--- src/rtl/branch_pkg.sv ---
// Shared types for the branch fan-out stage.
package branch_pkg;

    // Routing mode applied to the beat being accepted.
    typedef enum logic [1:0] {
        MODE_BCAST = 2'd0,
        MODE_RR    = 2'd1,
        MODE_MASK  = 2'd2,
        MODE_RSVD  = 2'd3
    } branch_mode_e;

endpackage

--- src/rtl/branch_chan_fifo.sv ---
// Per-channel output FIFO with a registered head.
// The head register keeps the last popped value while the FIFO is empty.
module branch_chan_fifo #(
    parameter int WIDTH = 32,
    parameter int DEPTH = 4
) (
    input  logic             clk,
    input  logic             rst,
    input  logic             push,
    input  logic [WIDTH-1:0] push_data,
    input  logic             out_ready,
    output logic             out_valid,
    output logic [WIDTH-1:0] out_data,
    output logic             full,
    output logic             empty
);

    localparam int PTR_W = $clog2(DEPTH);
    localparam int CW    = $clog2(DEPTH + 1);

    logic [WIDTH-1:0] mem_q [DEPTH];
    logic [PTR_W-1:0] wr_ptr_q, wr_ptr_d;
    logic [PTR_W-1:0] rd_ptr_q, rd_ptr_d;
    logic [PTR_W-1:0] rd_next;
    logic [CW-1:0]    count_q, count_d;
    logic [WIDTH-1:0] head_q, head_d;
    logic             do_push;
    logic             do_pop;

    // Full/empty come from the registered count only: a pop never frees room
    // for a push in the same cycle.
    assign full      = (count_q == CW'(DEPTH));
    assign empty     = (count_q == '0);
    assign do_push   = push && !full;
    assign do_pop    = out_ready && !empty;
    assign rd_next   = rd_ptr_q + 1'b1;
    assign out_valid = !empty;
    assign out_data  = head_q;

    // Next pointers, occupancy and head value.
    always_comb begin
        wr_ptr_d = wr_ptr_q;
        rd_ptr_d = rd_ptr_q;
        count_d  = count_q;
        head_d   = head_q;
        if (do_push) begin
            wr_ptr_d = wr_ptr_q + 1'b1;
        end
        if (do_pop) begin
            rd_ptr_d = rd_next;
        end
        case ({do_push, do_pop})
            2'b10:   count_d = count_q + 1'b1;
            2'b01:   count_d = count_q - 1'b1;
            default: count_d = count_q;
        endcase
        // Head tracks the oldest entry; with nothing left it keeps the popped beat.
        if (do_pop) begin
            if (count_q > CW'(1)) begin
                head_d = mem_q[rd_next];
            end else if (do_push) begin
                head_d = push_data;
            end
        end else if (empty && do_push) begin
            head_d = push_data;
        end
    end

    // Storage array, written at the tail; never reset, only head is visible.
    always_ff @(posedge clk) begin
        if (do_push) begin
            mem_q[wr_ptr_q] <= push_data;
        end
    end

    // Control state and head register.
    always_ff @(posedge clk) begin
        if (rst) begin
            wr_ptr_q <= '0;
            rd_ptr_q <= '0;
            count_q  <= '0;
            head_q   <= '0;
        end else begin
            wr_ptr_q <= wr_ptr_d;
            rd_ptr_q <= rd_ptr_d;
            count_q  <= count_d;
            head_q   <= head_d;
        end
    end

endmodule

--- src/rtl/branch_rho.sv ---
// N-way branch stage: one valid/ready input fanned out to NUM_OUT buffered
// channels with broadcast, round-robin or mask routing per beat.
module branch_rho
    import branch_pkg::*;
#(
    parameter int WIDTH   = 32,
    parameter int NUM_OUT = 4,
    parameter int DEPTH   = 4,
    parameter int CNT_W   = 16
) (
    input  logic                       clk,
    input  logic                       rst,
    input  logic [1:0]                 mode,
    input  logic [NUM_OUT-1:0]         mask,
    input  logic                       in_valid,
    output logic                       in_ready,
    input  logic [WIDTH-1:0]           in_data,
    output logic [NUM_OUT-1:0]         out_valid,
    input  logic [NUM_OUT-1:0]         out_ready,
    output logic [NUM_OUT*WIDTH-1:0]   out_data,
    output logic [$clog2(NUM_OUT)-1:0] rr_ptr,
    output logic [CNT_W-1:0]           accept_cnt
);

    localparam int RR_W = $clog2(NUM_OUT);
    localparam logic [RR_W-1:0] RR_LAST = RR_W'(NUM_OUT - 1);

    branch_mode_e       mode_e;
    logic [NUM_OUT-1:0] target;
    logic [NUM_OUT-1:0] chan_full;
    logic [NUM_OUT-1:0] chan_empty;
    logic [NUM_OUT-1:0] chan_ok;
    logic [NUM_OUT-1:0] chan_push;
    logic               accept;
    logic [RR_W-1:0]    rr_ptr_q, rr_ptr_d;
    logic [CNT_W-1:0]   accept_cnt_q, accept_cnt_d;

    assign mode_e = branch_mode_e'(mode);

    // Decode the target set for the beat currently offered.
    always_comb begin
        target = '0;
        case (mode_e)
            MODE_BCAST: target = '1;
            MODE_RR:    target[rr_ptr_q] = 1'b1;
            MODE_MASK:  target = mask;
            default:    target = '0;
        endcase
    end

    // A beat is taken only when every targeted channel has room, so the
    // broadcast is all-or-nothing; an empty target set holds the beat upstream.
    assign in_ready = !rst && (target != '0) && (&chan_ok);
    assign accept   = in_valid && in_ready;

    generate
        for (genvar gi = 0; gi < NUM_OUT; gi++) begin : g_chan
            assign chan_ok[gi]   = !target[gi] || !chan_full[gi];
            assign chan_push[gi] = accept && target[gi];

            branch_chan_fifo #(
                .WIDTH (WIDTH),
                .DEPTH (DEPTH)
            ) u_fifo (
                .clk       (clk),
                .rst       (rst),
                .push      (chan_push[gi]),
                .push_data (in_data),
                .out_ready (out_ready[gi]),
                .out_valid (out_valid[gi]),
                .out_data  (out_data[gi*WIDTH +: WIDTH]),
                .full      (chan_full[gi]),
                .empty     (chan_empty[gi])
            );
        end
    endgenerate

    // Round-robin pointer advances only on round-robin accepts; counter on every accept.
    always_comb begin
        rr_ptr_d     = rr_ptr_q;
        accept_cnt_d = accept_cnt_q;
        if (accept) begin
            accept_cnt_d = accept_cnt_q + 1'b1;
            if (mode_e == MODE_RR) begin
                rr_ptr_d = (rr_ptr_q == RR_LAST) ? '0 : rr_ptr_q + 1'b1;
            end
        end
    end

    // Status registers.
    always_ff @(posedge clk) begin
        if (rst) begin
            rr_ptr_q     <= '0;
            accept_cnt_q <= '0;
        end else begin
            rr_ptr_q     <= rr_ptr_d;
            accept_cnt_q <= accept_cnt_d;
        end
    end

    assign rr_ptr     = rr_ptr_q;
    assign accept_cnt = accept_cnt_q;

endmodule

--- config.mk ---
export PLATFORM = asap7
export DESIGN_NAME = branch_rho
export DESIGN_NICKNAME = d
export VERILOG_FILES = /design/src/rtl/branch_pkg.sv /design/src/rtl/branch_chan_fifo.sv /design/src/rtl/branch_rho.sv
export SDC_FILE = /design/constraint.sdc
export NUM_CORES = 1
export LEC_CHECK = 0
export BUFFER_PORTS_ARGS = -buffer_cell BUFx4_ASAP7_75t_R
export CAP_MARGIN = 20
export CORE_MARGIN = 0.75
export CORE_UTILIZATION = 25
export CORNER = TC
export DETAILED_ROUTE_END_ITERATION = 8
export SLEW_MARGIN = 15
export SYNTH_ARGS = -nofsm -noshare
export SYNTH_HDL_FRONTEND = slang
export SYNTH_SLANG_ARGS = --single-unit
--- constraint.sdc ---
# times in ps, capacitances in fF
create_clock -name clk -period 420 [get_ports clk]
set_input_delay 63 -clock clk [delete_from_list [all_inputs] [get_ports clk]]
set_output_delay 63 -clock clk [all_outputs]
set_load 1 [all_outputs]
---- After elaboration in Yosys (flattened, before gate mapping) ----
Memories as Yosys holds them, arrays and structs flattened.
Index checks and enable logic that the tools add are counted.
operators by class
  reduce and logical (&&, ||, !) cells .... 57
  add/sub/neg operators ................... 18
  eq/ne operators ......................... 19
  order comparisons ....................... 6
  multiplexer cells ....................... 32
operators with widths
  cell                                                               count
  2-to-1 mux 32 bit                                                  16
  one-hot mux 3 bit (2 select lines)                                 4
  logical AND 1 bit                                                  20
  adder 2 x 1 -> 2 bit, second input constant                        9
  adder 16 x 1 -> 16 bit, second input constant                      1
  nonzero test 2 bit                                                 8
  zero test 1 bit                                                    13
  adder 3 x 1 -> 3 bit, second input constant                        4
  equality test 2 bit, second input constant                         6
  equality test 3 bit, second input constant                         4
  greater-than comparator 3 x 1 -> 1 bit, second input constant      4
  zero test 3 bit                                                    4
  inequality test 3 x 2 -> 1 bit, second input constant              4
  one-hot mux 4 bit (3 select lines)                                 1
  subtractor 3 x 1 -> 3 bit, second input constant                   4
  equality test 2 x 1 -> 1 bit, second input constant                5
  AND reduction 2 bit                                                5
  2-to-1 mux 1 bit                                                   9
  logical OR 1 bit                                                   4
  AND reduction 4 bit                                                1
  nonzero test 4 bit                                                 1
  less-than comparator 2 x 3 -> 1 bit, second input constant         1
  demux 1 bit (select 2 bit)                                         1
  greater-or-equal comparator 2 x 1 -> 1 bit, second input constant  1
  2 further kinds                                                    2
storage, ports and cells
  bits in writable memories ............... 512
  memories kept ........................... 4
  register bits ........................... 174
  logic and storage cells ................. 154
memories
  memory                  depth  width  rd ports  clocked after memory_dff  wr ports  RTL line                source
  g_chan[0].u_fifo.mem_q  4      32     1         0                         1         branch_chan_fifo.sv:21  logic [WIDTH-1:0] mem_q [DEPTH];
  g_chan[1].u_fifo.mem_q  4      32     1         0                         1         branch_chan_fifo.sv:21
  g_chan[2].u_fifo.mem_q  4      32     1         0                         1         branch_chan_fifo.sv:21
  g_chan[3].u_fifo.mem_q  4      32     1         0                         1         branch_chan_fifo.sv:21

---- Logic depth before layout (Yosys ltp) ----
Gate-level depths: netlist of run 1.
  depth after elaboration ................. 15
  gate-level depth with buffers ........... 12
  gate-level depth less buffers ........... 7

---- Cells and area by module ----
Synthesis of run 1 repeated with hierarchy kept, for this count alone.
second synthesis, totals
  cell total of the unflattened synthesis .. 3782
  area, all modules ....................... 466.400 sq um
by module, submodules not included
  module                                    seq. area each (sq um)  cells an instance  area an instance (sq um)  instances
  branch_chan_fifo at g_chan[0].u_fifo ...  48.697                  912                112.660                   3
  branch_chan_fifo at g_chan[3].u_fifo      48.697                  912                112.674                   1
  branch_rho                                5.249                   134                15.746                    1

---- Worst setup path before layout of run 1 ----
OpenSTA, ideal clock, no wires.
  path kind ............................... input port to flip-flop
  start point ............................. in mode[1]
  end point ............................... mem g_chan[0].u_fifo.mem_q[0][13]
  path slack .............................. 53.1 ps
  stages on the path ...................... 11
  path buffers ............................ 4
  arrival time ............................ 348.7 ps
  required time ........................... 401.8 ps
  path through ............................ INVx1 AO21x2 AND5x1 OR4x1 BUFx6f BUFx12f OR4x1 BUFx6f BUFx12f NAND2x1 OA21x2
on the way
  cells in the longest elaborated chain, start to end .. 11
  elaborated cells between the ends (all ways) .. 21
  those cells by class .................... eq/ne (2); mux (3); reduce/logical (16)
ends and longest elaborated chain
  item                                         RTL line                source
  start: declaration                           branch_rho.sv:13        input logic [1:0] mode,
  equality test 2 bit (tied with other cells)  branch_rho.sv:43        case (mode_e)
  one-hot mux 4 bit (3 select lines) *         branch_rho.sv:43
  zero test 1 bit                              branch_rho.sv:58        assign chan_ok[gi] = !target[gi] || !chan_full[gi];
  logical OR 1 bit                             branch_rho.sv:58
  AND reduction 4 bit                          branch_rho.sv:53        assign in_ready = !rst && (target != '0) && (&chan_ok);
  logical AND 1 bit                            branch_rho.sv:53
  logical AND 1 bit                            branch_rho.sv:54        assign accept = in_valid && in_ready;
  logical AND 1 bit *                          branch_rho.sv:59        assign chan_push[gi] = accept && target[gi];
  logical AND 1 bit *                          branch_chan_fifo.sv:34  assign do_push = push && !full;
  2-to-1 mux 1 bit *                           branch_chan_fifo.sv:71  if (do_push) begin
  2-to-1 mux 1 bit (implied by the code) *     branch_chan_fifo.sv:72  mem_q[wr_ptr_q] <= push_data;
  end: declaration                             branch_chan_fifo.sv:21
Mark *: on every way between the ends. The rest lies on a longest branch, timed or not.

---- Final worst setup path of run 1 ----
  start point ............................. reg rr_ptr_q[0] (netlist: rr_ptr[0])
  end point ............................... reg g_chan[1].u_fifo.head_q[24]
on the way
  cells in the longest elaborated chain, start to end .. 15
  elaborated cells between the ends (all ways) .. 25
  those cells by class .................... order compare (2); eq/ne (1); mux (3); reduce/logical (19)
ends and longest elaborated chain
  item                                                                                                                     RTL line                source
  start: declaration                                                                                                       branch_rho.sv:35        logic [RR_W-1:0] rr_ptr_q, rr_ptr_d;
  start signal: assignment                                                                                                 branch_rho.sv:96        rr_ptr_q <= rr_ptr_d;
  less-than comparator 2 x 3 -> 1 bit (implied by the code) or greater-or-equal comparator 2 x 1 -> 1 bit (tied branches)  branch_rho.sv:45        MODE_RR: target[rr_ptr_q] = 1'b1;
  logical AND 1 bit (implied by the code)                                                                                  branch_rho.sv:45
  2-to-1 mux 1 bit (implied by the code)                                                                                   branch_rho.sv:45
  demux 1 bit (select 2 bit) *                                                                                             branch_rho.sv:45
  one-hot mux 4 bit (3 select lines) *                                                                                     branch_rho.sv:43
  zero test 1 bit                                                                                                          branch_rho.sv:58
  logical OR 1 bit                                                                                                         branch_rho.sv:58
  AND reduction 4 bit                                                                                                      branch_rho.sv:53
  logical AND 1 bit                                                                                                        branch_rho.sv:53
  logical AND 1 bit                                                                                                        branch_rho.sv:54
  logical AND 1 bit *                                                                                                      branch_rho.sv:59
  logical AND 1 bit *                                                                                                      branch_chan_fifo.sv:34
  logical AND 1 bit                                                                                                        branch_chan_fifo.sv:64  end else if (empty && do_push) begin
  nonzero test 2 bit (no line)                                                                                             -
  AND reduction 2 bit (no line) *                                                                                          -
  end signal: assignment                                                                                                   branch_chan_fifo.sv:82  head_q <= '0;
  end signal: assignment                                                                                                   branch_chan_fifo.sv:87  head_q <= head_d;
  end: declaration                                                                                                         branch_chan_fifo.sv:26  logic [WIDTH-1:0] head_q, head_d;
Marks and branches as above.
A chain may end at the register's enable or synchronous reset.

==> impl_results.md, run 1 <==
- Clock sink count: between 600 and 700
- Ys flop type: DFFHQNx1
- Async set-reset flop share out of synthesis: 0
- Area leader, netlist: DFFHQNx1
- Placed cells: 3,875
- Antenna fix cells: 0
- Final HPWL DP: between 7000 and 8000 um
- Die area: between 2000 and 2500 um^2
- Synth warnings: 1
- Total GRT Usage: 0.0643
- Clock-pin slew on the worst setup and hold paths: 20 ps
- H-tree depth: 2
- Setup TNS Final: 0 ps
- Crit path DAT: around 490 ps
- Hold Startpoint: out_ready[0]
- Worst slew margin: 0.133
- Max Cap Violations: 0
- Ratio of cells with drive above 1 in the final layout: 0.333
- Max Clk Rate: around 2400 MHz
- Crit-path most repeated cell: BUFx6f
- CP Capture Type: register
- Reg2reg end: g_chan[1].u_fifo.out_data[24]
- Routed WL: between 10,000 and 15,000 um
- Leakage: just over 500 nW
- Avg Inst Size Synth: about 0.13 um^2
- Worst flop-to-flop path startpoint: rr_ptr[0]
- Final max-slew violation count: 0
- R2R setup slack: between 3 and 4 ps
- Non-filler cells, final: 3,946
- CP cell instances: INVx4 > AO21x2 > AND5x1 > OR4x1 > BUFx6f > OA211x2 > NOR2x2 > BUFx6f > OAI21x1
- Worst slack, placed: -5.27 ps
- Cts bufs inserted: 38
- Yosys reg bits: slightly below 700
- Die Y: 44.7 um
- GRT overflow: 0
- 1st-pass router iterations: 7
- Fin crit share: 0.992
- Via count: ~31,000
- Hold Path Class: input port to register
- Worst Tran Pin Value: ~280 ps
- Initial detailed-routing violation count: ~540
- Min setup slack post-route: about 3.2 ps
- CP max stage delay: about 76 ps
- Post-synth top area share: 0.428
- Delay-heaviest family, CP: compound AO/OA/AOI/OAI gates
- Worst vdd ir: ~5.4 mV
- Worst path required time: roughly 490 ps
- Count of buffers from port buffering: 195
- Synthesis-to-finish area growth: 7.54%
- Mapped Cells: 3,476
- Buf/Inv on CP: 3
- Largest cells by area after synthesis: DFFHQNx1 43%, OA21x2 12%, NAND2x1 11%, AO21x1 3.9%, BUFx2 3.7%
- Register area share after synthesis: 0.428
- Status: completed
- Element type at the critical path start: register
- Hold-fix buffers at CTS: 0
- Final core occ: 0.271
- Antenna Nets Post-Route: 0
- Core Region: 1850 um^2
- Nets@finish: about 3,600
- PwrDens: roughly 10,000 nW/um^2
- Syn Nets: approximately 3,500
- Largest net degree at the start of global routing: 74
- # DRC: 0
- First-pass GRT wire length: 16,300 um
- Number of global-route vias before repair: 27,300
- Hold depth: 3
- RSZ-0062 raised after global routing: true
- Root Buffer: BUFx16f
- Initial Util: 0.252
- Max FO, Critical Path: 33
- Max Clock Skew: slightly above 10 ps
- Die Width: approximately 45 um
- Fillers: approximately 7,800
- Final setup viols: 0
- Worst-Skew Late Latency: slightly below 90 ps
- Final Hold Fails: 0
- # rows: about 160
- Slowest cell on the critical path: DFFHQNx2
- Drt wl/cell: 2.81 um
- Longest Clk Path Bufs: 3
- R2r worst-path depth: 9
- Top-level I/O count: a little under 200
- Routability Congestion: 0.550
- Post-Syn Area: 467 um^2
- Vias/cell: ~7.9
- Distinct cell type count after synthesis: 37
- Fin Hold WS: around 19 ps
- Period minus WS final: about 420 ps
- CTS tree: built
- Hold EP: g_chan[0].u_fifo.count_q[2]
- Setup CP Type: register to register
[how the worst max path moves through the flow]
stage | startpoint | end | slack (ps) | depth (start not counted)
final | rr_ptr[0] | g_chan[1].u_fifo.out_data[24] | 3 | 9
after global routing | rr_ptr[0] | g_chan[1].u_fifo.mem_q[3][2] | -0.7 | 9
after CTS | rr_ptr[0] | g_chan[1].u_fifo.mem_q[1][1] | 13 | 9
after detailed placement | mode[1] | g_chan[1].u_fifo.out_data[21] | -5 | 10
after global placement | mode[1] | g_chan[1].u_fifo.out_data[24] | -6 | 10
after floorplan | mode[1] | g_chan[0].u_fifo.mem_q[0][13] | 53 | 11
[what timing repair did]
item,4_1_cts,5_1_grt
hold endpoints to repair,0,0
gates resized for setup,1,4
gates cloned,0,0
pin swaps,1,1
setup buffers,1,1
endpoints found under the setup margin,1,76
[power by group]
| part | switching [mW] | internal (mW) |
|---|---|---|
| Combinational | 0.414 | 0.537 |
| Sequential | 0.158 | 2.32 |
| Clock | 0.693 | 1.07 |
| Total | 1.26 | 3.93 |
[state kept, by name, summed over array words and instances, names as in the netlist]
| register | count |
|---|---|
| g_chan.u_fifo.out_data | 128 |
| rr_ptr | 2 |
| g_chan.u_fifo.mem_q | 512 |
| g_chan.u_fifo.wr_ptr_q | 8 |
| g_chan.u_fifo.count_q | 12 |
| accept_cnt | 16 |
| g_chan.u_fifo.rd_ptr_q | 8 |
[per-layer routing]
layer | GRT usage | vias to the layer above | wire length [um]
M7 | 0 | - | 0
M6 | 0 | 0 | 0
M5 | 0.0110 | 0 | 265
M4 | 0.0103 | 187 | 675
M3 | 0.134 | 1323 | 5470
M2 | 0.156 | 17700 | 4670
M1 | - | 11800 | -
[through the flow]
| stage | power, mW | instance area, um^2 |
|---|---|---|
| after floorplan | 3.33 | 467 |
| after global placement | 3.49 | 482 |
| after detailed placement | 3.49 | 482 |
| after CTS | 5.22 | 503 |
| after global routing | 5.32 | 503 |
| final | 5.19 | 503 |
[area by class of cell]
| type | count | area, um^2 | area share |
|---|---|---|---|
| Clock buffer | 65 | 20.4 | 0.0405 |
| Clock inverter | 4 | 0.437 | 0.000870 |
| Inverter | 230 | 10.2 | 0.0202 |
| Multi-Input combinational cell | 2210 | 222 | 0.442 |
| Sequential cell | 686 | 200 | 0.398 |
| Tap cell | 398 | 11.6 | 0.0231 |
| Timing Repair Buffer | 353 | 37.7 | 0.0750 |
[cell families (layout without fill, tap and decap cells)]
logic type	count (synthesis)	after routing	share of synthesized area
compound gates	1130	1130	0.264
simple gates	1060	1060	0.205
flops	686	686	0.428
buf+inv	580	652	0.0965
xor+xnor	20	20	0.00686
[Yosys cell counts, types with 16 or more instances]
| cell type | n |
|---|---|
| AND2x2 | 52 |
| AND3x1 | 31 |
| AND4x1 | 25 |
| AND5x1 | 28 |
| AO21x1 | 211 |
| AO221x1 | 92 |
| AO22x1 | 112 |
| AOI21x1 | 16 |
| BUFx12f | 38 |
| BUFx2 | 238 |
| BUFx3 | 47 |
| DFFHQNx1 | 686 |
| INVx1 | 227 |
| NAND2x1 | 565 |
| NOR2x1 | 141 |
| OA211x2 | 30 |
| OA21x2 | 554 |
| OAI21x1 | 82 |
| OAI22x1 | 22 |
| OR2x2 | 88 |
| OR3x1 | 21 |
| OR4x1 | 101 |
| XNOR2x2 | 20 |
[cell usage in the layout, fill, tap and decap left out, types with 2 or more instances in the layout]
| cell | count |
|---|---|
| AOI211x1 | 3 |
| OR4x1 | 98 |
| AOI21x1 | 16 |
| AND2x2 | 52 |
| BUFx2 | 9 |
| DFFHQNx1 | 685 |
| BUFx24 | 36 |
| AO21x1 | 210 |
| AO31x2 | 4 |
| INVx3 | 3 |
| OR5x1 | 2 |
| BUFx4f | 8 |
| BUFx16f | 5 |
| AO21x2 | 3 |
| AND3x1 | 31 |
| NAND3x1 | 3 |
| BUFx10 | 8 |
| AO221x1 | 92 |
| OA211x2 | 30 |
| NOR2x1 | 141 |
| AO22x1 | 112 |
| NAND2x1 | 565 |
| INVx1 | 226 |
| OR2x2 | 88 |
| OR4x2 | 3 |
| AND5x1 | 28 |
| BUFx6f | 66 |
| BUFx3 | 91 |
| AND4x1 | 25 |
| XNOR2x2 | 20 |
| OR3x1 | 21 |
| OAI22x1 | 22 |
| NOR2x2 | 2 |
| OA21x2 | 554 |
| BUFx4 | 194 |
| OAI21x1 | 82 |
[tightest hold or removal path, delay by kind of cell]
| family | cells | cell delay (ps) |
|---|---|---|
| and+or+nand+nor | 1 | 18 |
| buffers and inverters | 1 | 24 |
| AOI/OAI and AO/OA | 1 | 15 |
(Power assumes the default switching activity.)
==> run 2: changes to the inputs <==
REMOVE_ABC_BUFFERS = 1   (was default)
==> run 2 against run 1 <==
  * Clock-buffer cell count down 1
  * Worst hold slack worse by 2.2 ps
  * Power up 1.8%
  * Worst setup slack better by 13 ps
  * Global-route usage up 0.12 points
  * Maximum frequency up 3.3%
  * Flip-flop and latch count unchanged
  * Sequential power about the same
  * Critical endpoint is now g_chan[2].u_fifo.mem_q[0][8]
  * Largest power group unchanged
==> impl_results.md, run 2 (same netlist as run 1, synthesis figures left out) <==
- Ratio of cells with drive above 1 in the final layout: 0.328 (-0.00558)
- Hold EP: g_chan[0].u_fifo.count_q[2]
- Max Clk Rate: 2480 MHz (+3.3%)
- Clock sink count: 686 (unchanged)
- Antenna fix cells: 0 (unchanged)
- Max Clock Skew: 11.6 ps (+1.33 ps)
- CP max stage delay: 71 ps (-4 ps)
- Initial Util: 0.252 (unchanged)
- Hold Startpoint: out_ready[0]
- Fillers: 7,946 (+1.5%)
- # DRC: 0 (unchanged)
- Clock-pin slew on the worst setup and hold paths: 17 ps (-3 ps)
- Worst flop-to-flop path startpoint: rr_ptr[1]
- Element type at the critical path start: register
- Reg power frac: 0.469 (-0.008)
- Count of buffers from port buffering: 195 (unchanged)
- 1st-pass router iterations: 4 (-3)
- Internal: 4.00 mW (+1.8%)
- Die area: 2000 um^2 (unchanged)
- Comb power frac: 0.178 (-0.005)
- Worst path required time: 492 ps (+4 ps)
- Most common cell after layout, fill and taps aside: DFFHQNx1
- Number of global-route vias before repair: 27,100 (-0.88%)
- Synthesis-to-finish area growth: 7.25%
- Hold-fix buffers at CTS: 0 (unchanged)
- # rows: 159 (unchanged)
- Routed WL: 11,200 um (+1.1%)
- Worst slew margin: 0.385 (+0.252)
- Switching pwr: 1.29 mW (+1.7%)
- Reg2reg end: g_chan[2].u_fifo.mem_q[0][8]
- Status: completed
- Tot Pwr: 5.29 mW (+1.8%)
- Worst slack, placed: -1.01 ps (+4.26 ps)
- Placed inst area: 479 um^2 (-0.64%)
- Via count: 30,500 (-1.7%)
- R2R setup slack: 16 ps (+13 ps)
- Max FFs per register: 512 (unchanged)
- Period minus WS final: 404 ps (-13.2 ps)
- Switching Fraction: 0.243 (about the same)
- Setup bufs post-CTS: 0 (-1)
- Leakage: 499 nW (-1.2%)
- Total GRT Usage: 0.0654 (+0.00115)
- Largest Register: g_chan.u_fifo.mem_q
- Max FO, Critical Path: 34 (+3.0%)
- Worst Tran Pin Value: 197 ps (-80.6 ps)
- Slowest cell on the critical path: DFFHQNx1
- Fin crit share: 0.961 (-0.0314)
- Die Y: 44.7 um (unchanged)
- Finished layout cell area: 501 um^2 (-0.28%)
- Fin Hold WS: 17.1 ps (-2.22 ps)
- Setup CP Type: register to register
- Top-level I/O count: 196 (unchanged)
- R2r worst-path depth: 9 (unchanged)
- Final max-slew violation count: 0 (unchanged)
- Antenna Nets Post-Route: 0 (unchanged)
- Final Hold Fails: 0 (unchanged)
- Hold Path Class: input port to register
- H-tree depth: 2 (unchanged)
- Crit path DAT: 475 ps (-10 ps)
- Hold depth: 3 (unchanged)
- Cts bufs inserted: 40 (+5.3%)
- Worst vdd ir: 5.34 mV (-1.2%)
- Nets@finish: 3,538 (-0.73%)
- Final HPWL DP: 7280 um (-4.7%)
- CTS tree: built
- GRT overflow: 0 (unchanged)
- Commonest non-fill, non-tap cells in the layout: 686 x DFFHQNx1, 565 x NAND2x1, 554 x OA21x2
- Setup TNS Final: 0 ps (unchanged)
- Final setup viols: 0 (unchanged)
- PwrDens: 10,500 nW/um^2 (+2.1%)
- Initial detailed-routing violation count: 546 (+0.92%)
- CP cell instances: INVx3 > AO21x2 > AND5x1 > OR4x1 > BUFx6f > OR4x1 > BUFx6f > NAND2x1 > OA21x2
- CP Capture Type: register
- Largest net degree at the start of global routing: 80 (+8.1%)
- RSZ-0062 raised after global routing: false
- Drt wl/cell: 2.86 um (+1.8%)
- Die Width: 44.7 um (unchanged)
- Routability Congestion: 0.536 (-2.5%)
- Worst-Skew Late Latency: 89 ps (+2 ps)
- Root Buffer: BUFx16f
- Core Region: 1850 um^2 (unchanged)
- Vias/cell: 7.78 (-1.1%)
- Longest Clk Path Bufs: 3 (unchanged)
- First-pass GRT wire length: 16,500 um (+0.78%)
- Max Cap Violations: 0 (unchanged)
- Min setup slack post-route: 16.4 ps (+13.2 ps)
- Clock share of power: 0.353 (+0.013)
run 2: what timing repair did:
action,in CTS,in global routing
endpoints found under the setup margin,1,2
gates resized for setup,1,1
pin swaps,0,1
run 2: worst max path at each step:
stage,start,endpoint,slack (ps),depth (start not counted)
finish,rr_ptr[1],g_chan[2].u_fifo.mem_q[0][8],16,9
detailed placement,mode[1],g_chan[0].u_fifo.mem_q[2][21],-1,10
floorplan,rr_ptr[0],g_chan[0].u_fifo.mem_q[3][0],-171,6
global route,rr_ptr[1],in_ready,2,5
CTS,rr_ptr[1],in_ready,0.6,5
global placement,mode[1],g_chan[0].u_fifo.mem_q[2][8],-2,10
run 2: final cells by class:
class / count / area [um^2] / share of cell area
clock inverters: 8 / 1.25 / 0.00250
multi-input cells: 2210 / 222 / 0.444
flip-flops and latches: 686 / 200 / 0.399
inverters: 230 / 10.2 / 0.0203
repair buffers: 325 / 34.4 / 0.0687
clock buffers: 64 / 21.5 / 0.0428
well taps: 398 / 11.6 / 0.0231
run 2: power groups by stage:
| stage | Combinational [mW] | Sequential, mW | Clock (mW) |
|---|---|---|---|
| 2_1_floorplan | 0.715 | 2.53 | 0 |
| 3_3_place_gp | 0.943 | 2.54 | 0 |
| 3_5_place_dp | 0.946 | 2.54 | 0 |
| 4_1_cts | 0.952 | 2.48 | 1.89 |
| 5_1_grt | 0.993 | 2.49 | 1.94 |
| 6_report | 0.943 | 2.48 | 1.87 |
run 2: routing by layer:
| layer | routed length, um | track usage | up-vias |
|---|---|---|---|
| M7 | 0 | 0 | - |
| M3 | 5380 | 0.132 | 1199 |
| M5 | 311 | 0.0135 | 2 |
| M2 | 4800 | 0.160 | 17300 |
| M1 | - | - | 11800 |
| M6 | 0 | 0 | 0 |
| M4 | 708 | 0.0125 | 202 |
run 2: critical path, delay by kind of cell, from the launching register on:
kind,cells,cell delay (ps)
AO/OA/AOI/OAI,2,55
buffers and inverters,3,77
flip-flops,1,71
AND/OR/NAND/NOR,4,154
run 2: per-stage QoR:
stage / util / cells
after floorplan: - / 3126
after global placement: 0.258 / 3849
after detailed placement: 0.258 / 3849
after CTS: 0.270 / 3921
after global routing: 0.270 / 3921
final: 0.270 / 3921
==> run 3: changes to the inputs <==
BUFFER_PORTS_ARGS = default   (was -buffer_cell BUFx4_ASAP7_75t_R)
DONT_BUFFER_PORTS = 1   (was default)
==> run 3 against run 2 <==
  * Clock power fell by 2%
  * Flip-flop and latch count is the same
  * Wire length grew 14%
  * Worst setup slack got worse by 11 ps
  * Final area decreased by 3.4%
  * Sequential share of layout area increased by 1.4 points
  * Critical path depth is 2 higher
  * Via count rose by 2.6%
  * First-iteration DRC count is 2.6% higher
  * Maximum frequency fell by 2.6%
  * Worst hold slack lost 9.2 ps
  * Non-clock buffer count decreased by 161
==> impl_results.md, run 3 (same netlist as run 1, synthesis figures left out) <==
- Final HPWL DP: 7050 um (-3.1%)
- Die Width: 44.7 um (unchanged)
- Min setup slack post-route: 5.69 ps (-10.7 ps)
- Root Buffer: BUFx16f
- Total GRT Usage: 0.0739 (+0.00848)
- Clock sink count: 686 (unchanged)
- Drt wl/cell: 3.41 um (+19%)
- Largest Register: g_chan.u_fifo.mem_q
- Element type at the critical path start: register
- Number of global-route vias before repair: 26,200 (-3.4%)
- Routability Congestion: 0.527 (-1.7%)
- Clock share of power: 0.353 (about the same)
- Worst-Skew Late Latency: 90 ps (about the same)
- Finished layout cell area: 484 um^2 (-3.4%)
- Crit path DAT: 493 ps (+18 ps)
- Worst Tran Pin Value: 289 ps (+92.2 ps)
- Initial detailed-routing violation count: 560 (+2.6%)
- DR WL M3: 6030 um (+12%)
- Hold Path Class: input port to register
- Setup CP Type: register to register
- Via count: 31,300 (+2.6%)
- Max Clock Skew: 10.8 ps (-0.782 ps)
- Worst path required time: 499 ps (+7 ps)
- Largest net degree at the start of global routing: 197 (+150%)
- Comb power frac: 0.170 (-0.008)
- WL M4: 1130 um (+59%)
- Final setup viols: 0 (unchanged)
- H-tree depth: 2 (unchanged)
- Period minus WS final: 414 ps (+10.7 ps)
- Worst vdd ir: 4.54 mV (-15%)
- Max Clk Rate: 2410 MHz (-2.6%)
- GRT overflow: 0 (unchanged)
- First-pass GRT wire length: 17,800 um (+8.1%)
- Max FO, Critical Path: 33 (-2.9%)
- Placed cells: 3,645 (-5.3%)
- CTS tree: built
- PwrDens: 10,700 nW/um^2 (+1.7%)
- Nets@finish: 3,378 (-4.5%)
- Final max-slew violation count: 0 (unchanged)
- Initial Util: 0.252 (unchanged)
- Fillers: 7,721 (-2.8%)
- Longest Clk Path Bufs: 3 (unchanged)
- R2r worst-path depth: 11 (+2)
- Vias/cell: 8.32 (+7.0%)
- Die Y: 44.7 um (unchanged)
- M2 WL: 5330 um (+11%)
- CP Capture Type: register
- Top-level I/O count: 196 (unchanged)
- Hold depth: 3 (unchanged)
- Switching Fraction: 0.246 (+0.00252)
- Core Region: 1850 um^2 (unchanged)
- Cts bufs inserted: 41 (+2.5%)
- Clock-pin slew on the worst setup and hold paths: 17 ps (about the same)
- Ratio of cells with drive above 1 in the final layout: 0.296 (-0.0323)
- Count of buffers from port buffering: 0 (-100%)
- Die area: 2000 um^2 (unchanged)
- Routed WL: 12,800 um (+14%)
- Final Hold Fails: 0 (unchanged)
- Non-filler cells, final: 3,761 (-4.1%)
- # rows: 159 (unchanged)
- # DRC: 0 (unchanged)
- 1st-pass router iterations: 6 (+2)
- Worst slew margin: 0.0966 (-0.288)
- Commonest non-fill, non-tap cells in the layout: 686 x DFFHQNx1, 565 x NAND2x1, 554 x OA21x2
- Most common cell after layout, fill and taps aside: DFFHQNx1
- Antenna fix cells: 0 (unchanged)
- Leakage: 465 nW (-6.8%)
- Fin crit share: 0.986 (+0.0254)
- Worst slack, placed: -46.6 ps (-45.6 ps)
- Switching pwr: 1.28 mW (-0.81%)
- Max FFs per register: 512 (unchanged)
- Max Cap Violations: 0 (unchanged)
- Placed inst area: 458 um^2 (-4.3%)
- RSZ-0062 raised after global routing: true
- Synthesis-to-finish area growth: 3.55%
- Reg power frac: 0.477 (+0.008)
- Internal: 3.91 mW (-2.2%)
- Status: completed
- Antenna Nets Post-Route: 0 (unchanged)
run 3: worst paths after layout:
| path | from | end | slack [ps] |
|---|---|---|---|
| max | rr_ptr[1] | g_chan[0].u_fifo.out_data[11] | 6 |
| min | out_ready[0] | g_chan[0].u_fifo.count_q[2] | 8 |
| max reg2reg | rr_ptr[1] | g_chan[0].u_fifo.out_data[11] | 6 |
| min reg2reg | accept_cnt[1] | accept_cnt[1] | 62 |
run 3: critical path, cell delays in order, from the launching register on:
cell and delay (ps):
DFFHQNx1 68, BUFx3 29, AO31x2 24, AO31x2 23
OR4x2 59, BUFx3 34, BUFx6f 23, OAI21x1 15
BUFx10 32, NAND2x1 19, BUFx3 34, AO21x1 26
run 3: stage by stage:
stage	hold WS [ps]	utilization	total power, mW	TNS (ps)
after floorplan	56.2	-	3.25	-98236
after detailed placement	62.0	0.247	3.37	-14388
final	7.91	0.261	5.19	0
after CTS	0.238	0.260	5.20	0
after global routing	5.45	0.261	5.32	-50.5
after global placement	62.5	0.247	3.37	-10007
run 3: power by group through the flow:
stage                     Clock [mW]  Sequential [mW]  Combinational [mW]
after CTS                       1.84             2.48               0.875
after floorplan                    0             2.53               0.715
after detailed placement           0             2.54               0.827
final                           1.83             2.48               0.882
after global placement             0             2.54               0.825
after global routing            1.90             2.49               0.930
run 3: final cells by class:
class	instances	area, um^2	share of cell area
multi-input combinational	2210	222	0.459
sequential	686	200	0.413
clock buffer	64	20.7	0.0427
timing repair buffer	164	17.8	0.0367
tap	398	11.6	0.0240
inverter	230	10.2	0.0210
clock inverter	9	1.47	0.00304
run 3: repair_timing:
action,CTS,global route
setup endpoints to repair,0,23
setup buffers,0,1
hold endpoints to repair,519,20
gates resized for setup,0,3
hold buffers,39,1
run 3: metal layers:
| layer | global-route usage | vias to the layer above | part of all wire |
|---|---|---|---|
| M1 | - | 11500 | - |
| M2 | 0.181 | 18000 | 0.42 |
| M3 | 0.147 | 1619 | 0.47 |
| M4 | 0.0181 | 218 | 0.088 |
| M5 | 0.0130 | 2 | 0.025 |
| M6 | 0 | 0 | 0 |
| M7 | 0 | - | 0 |
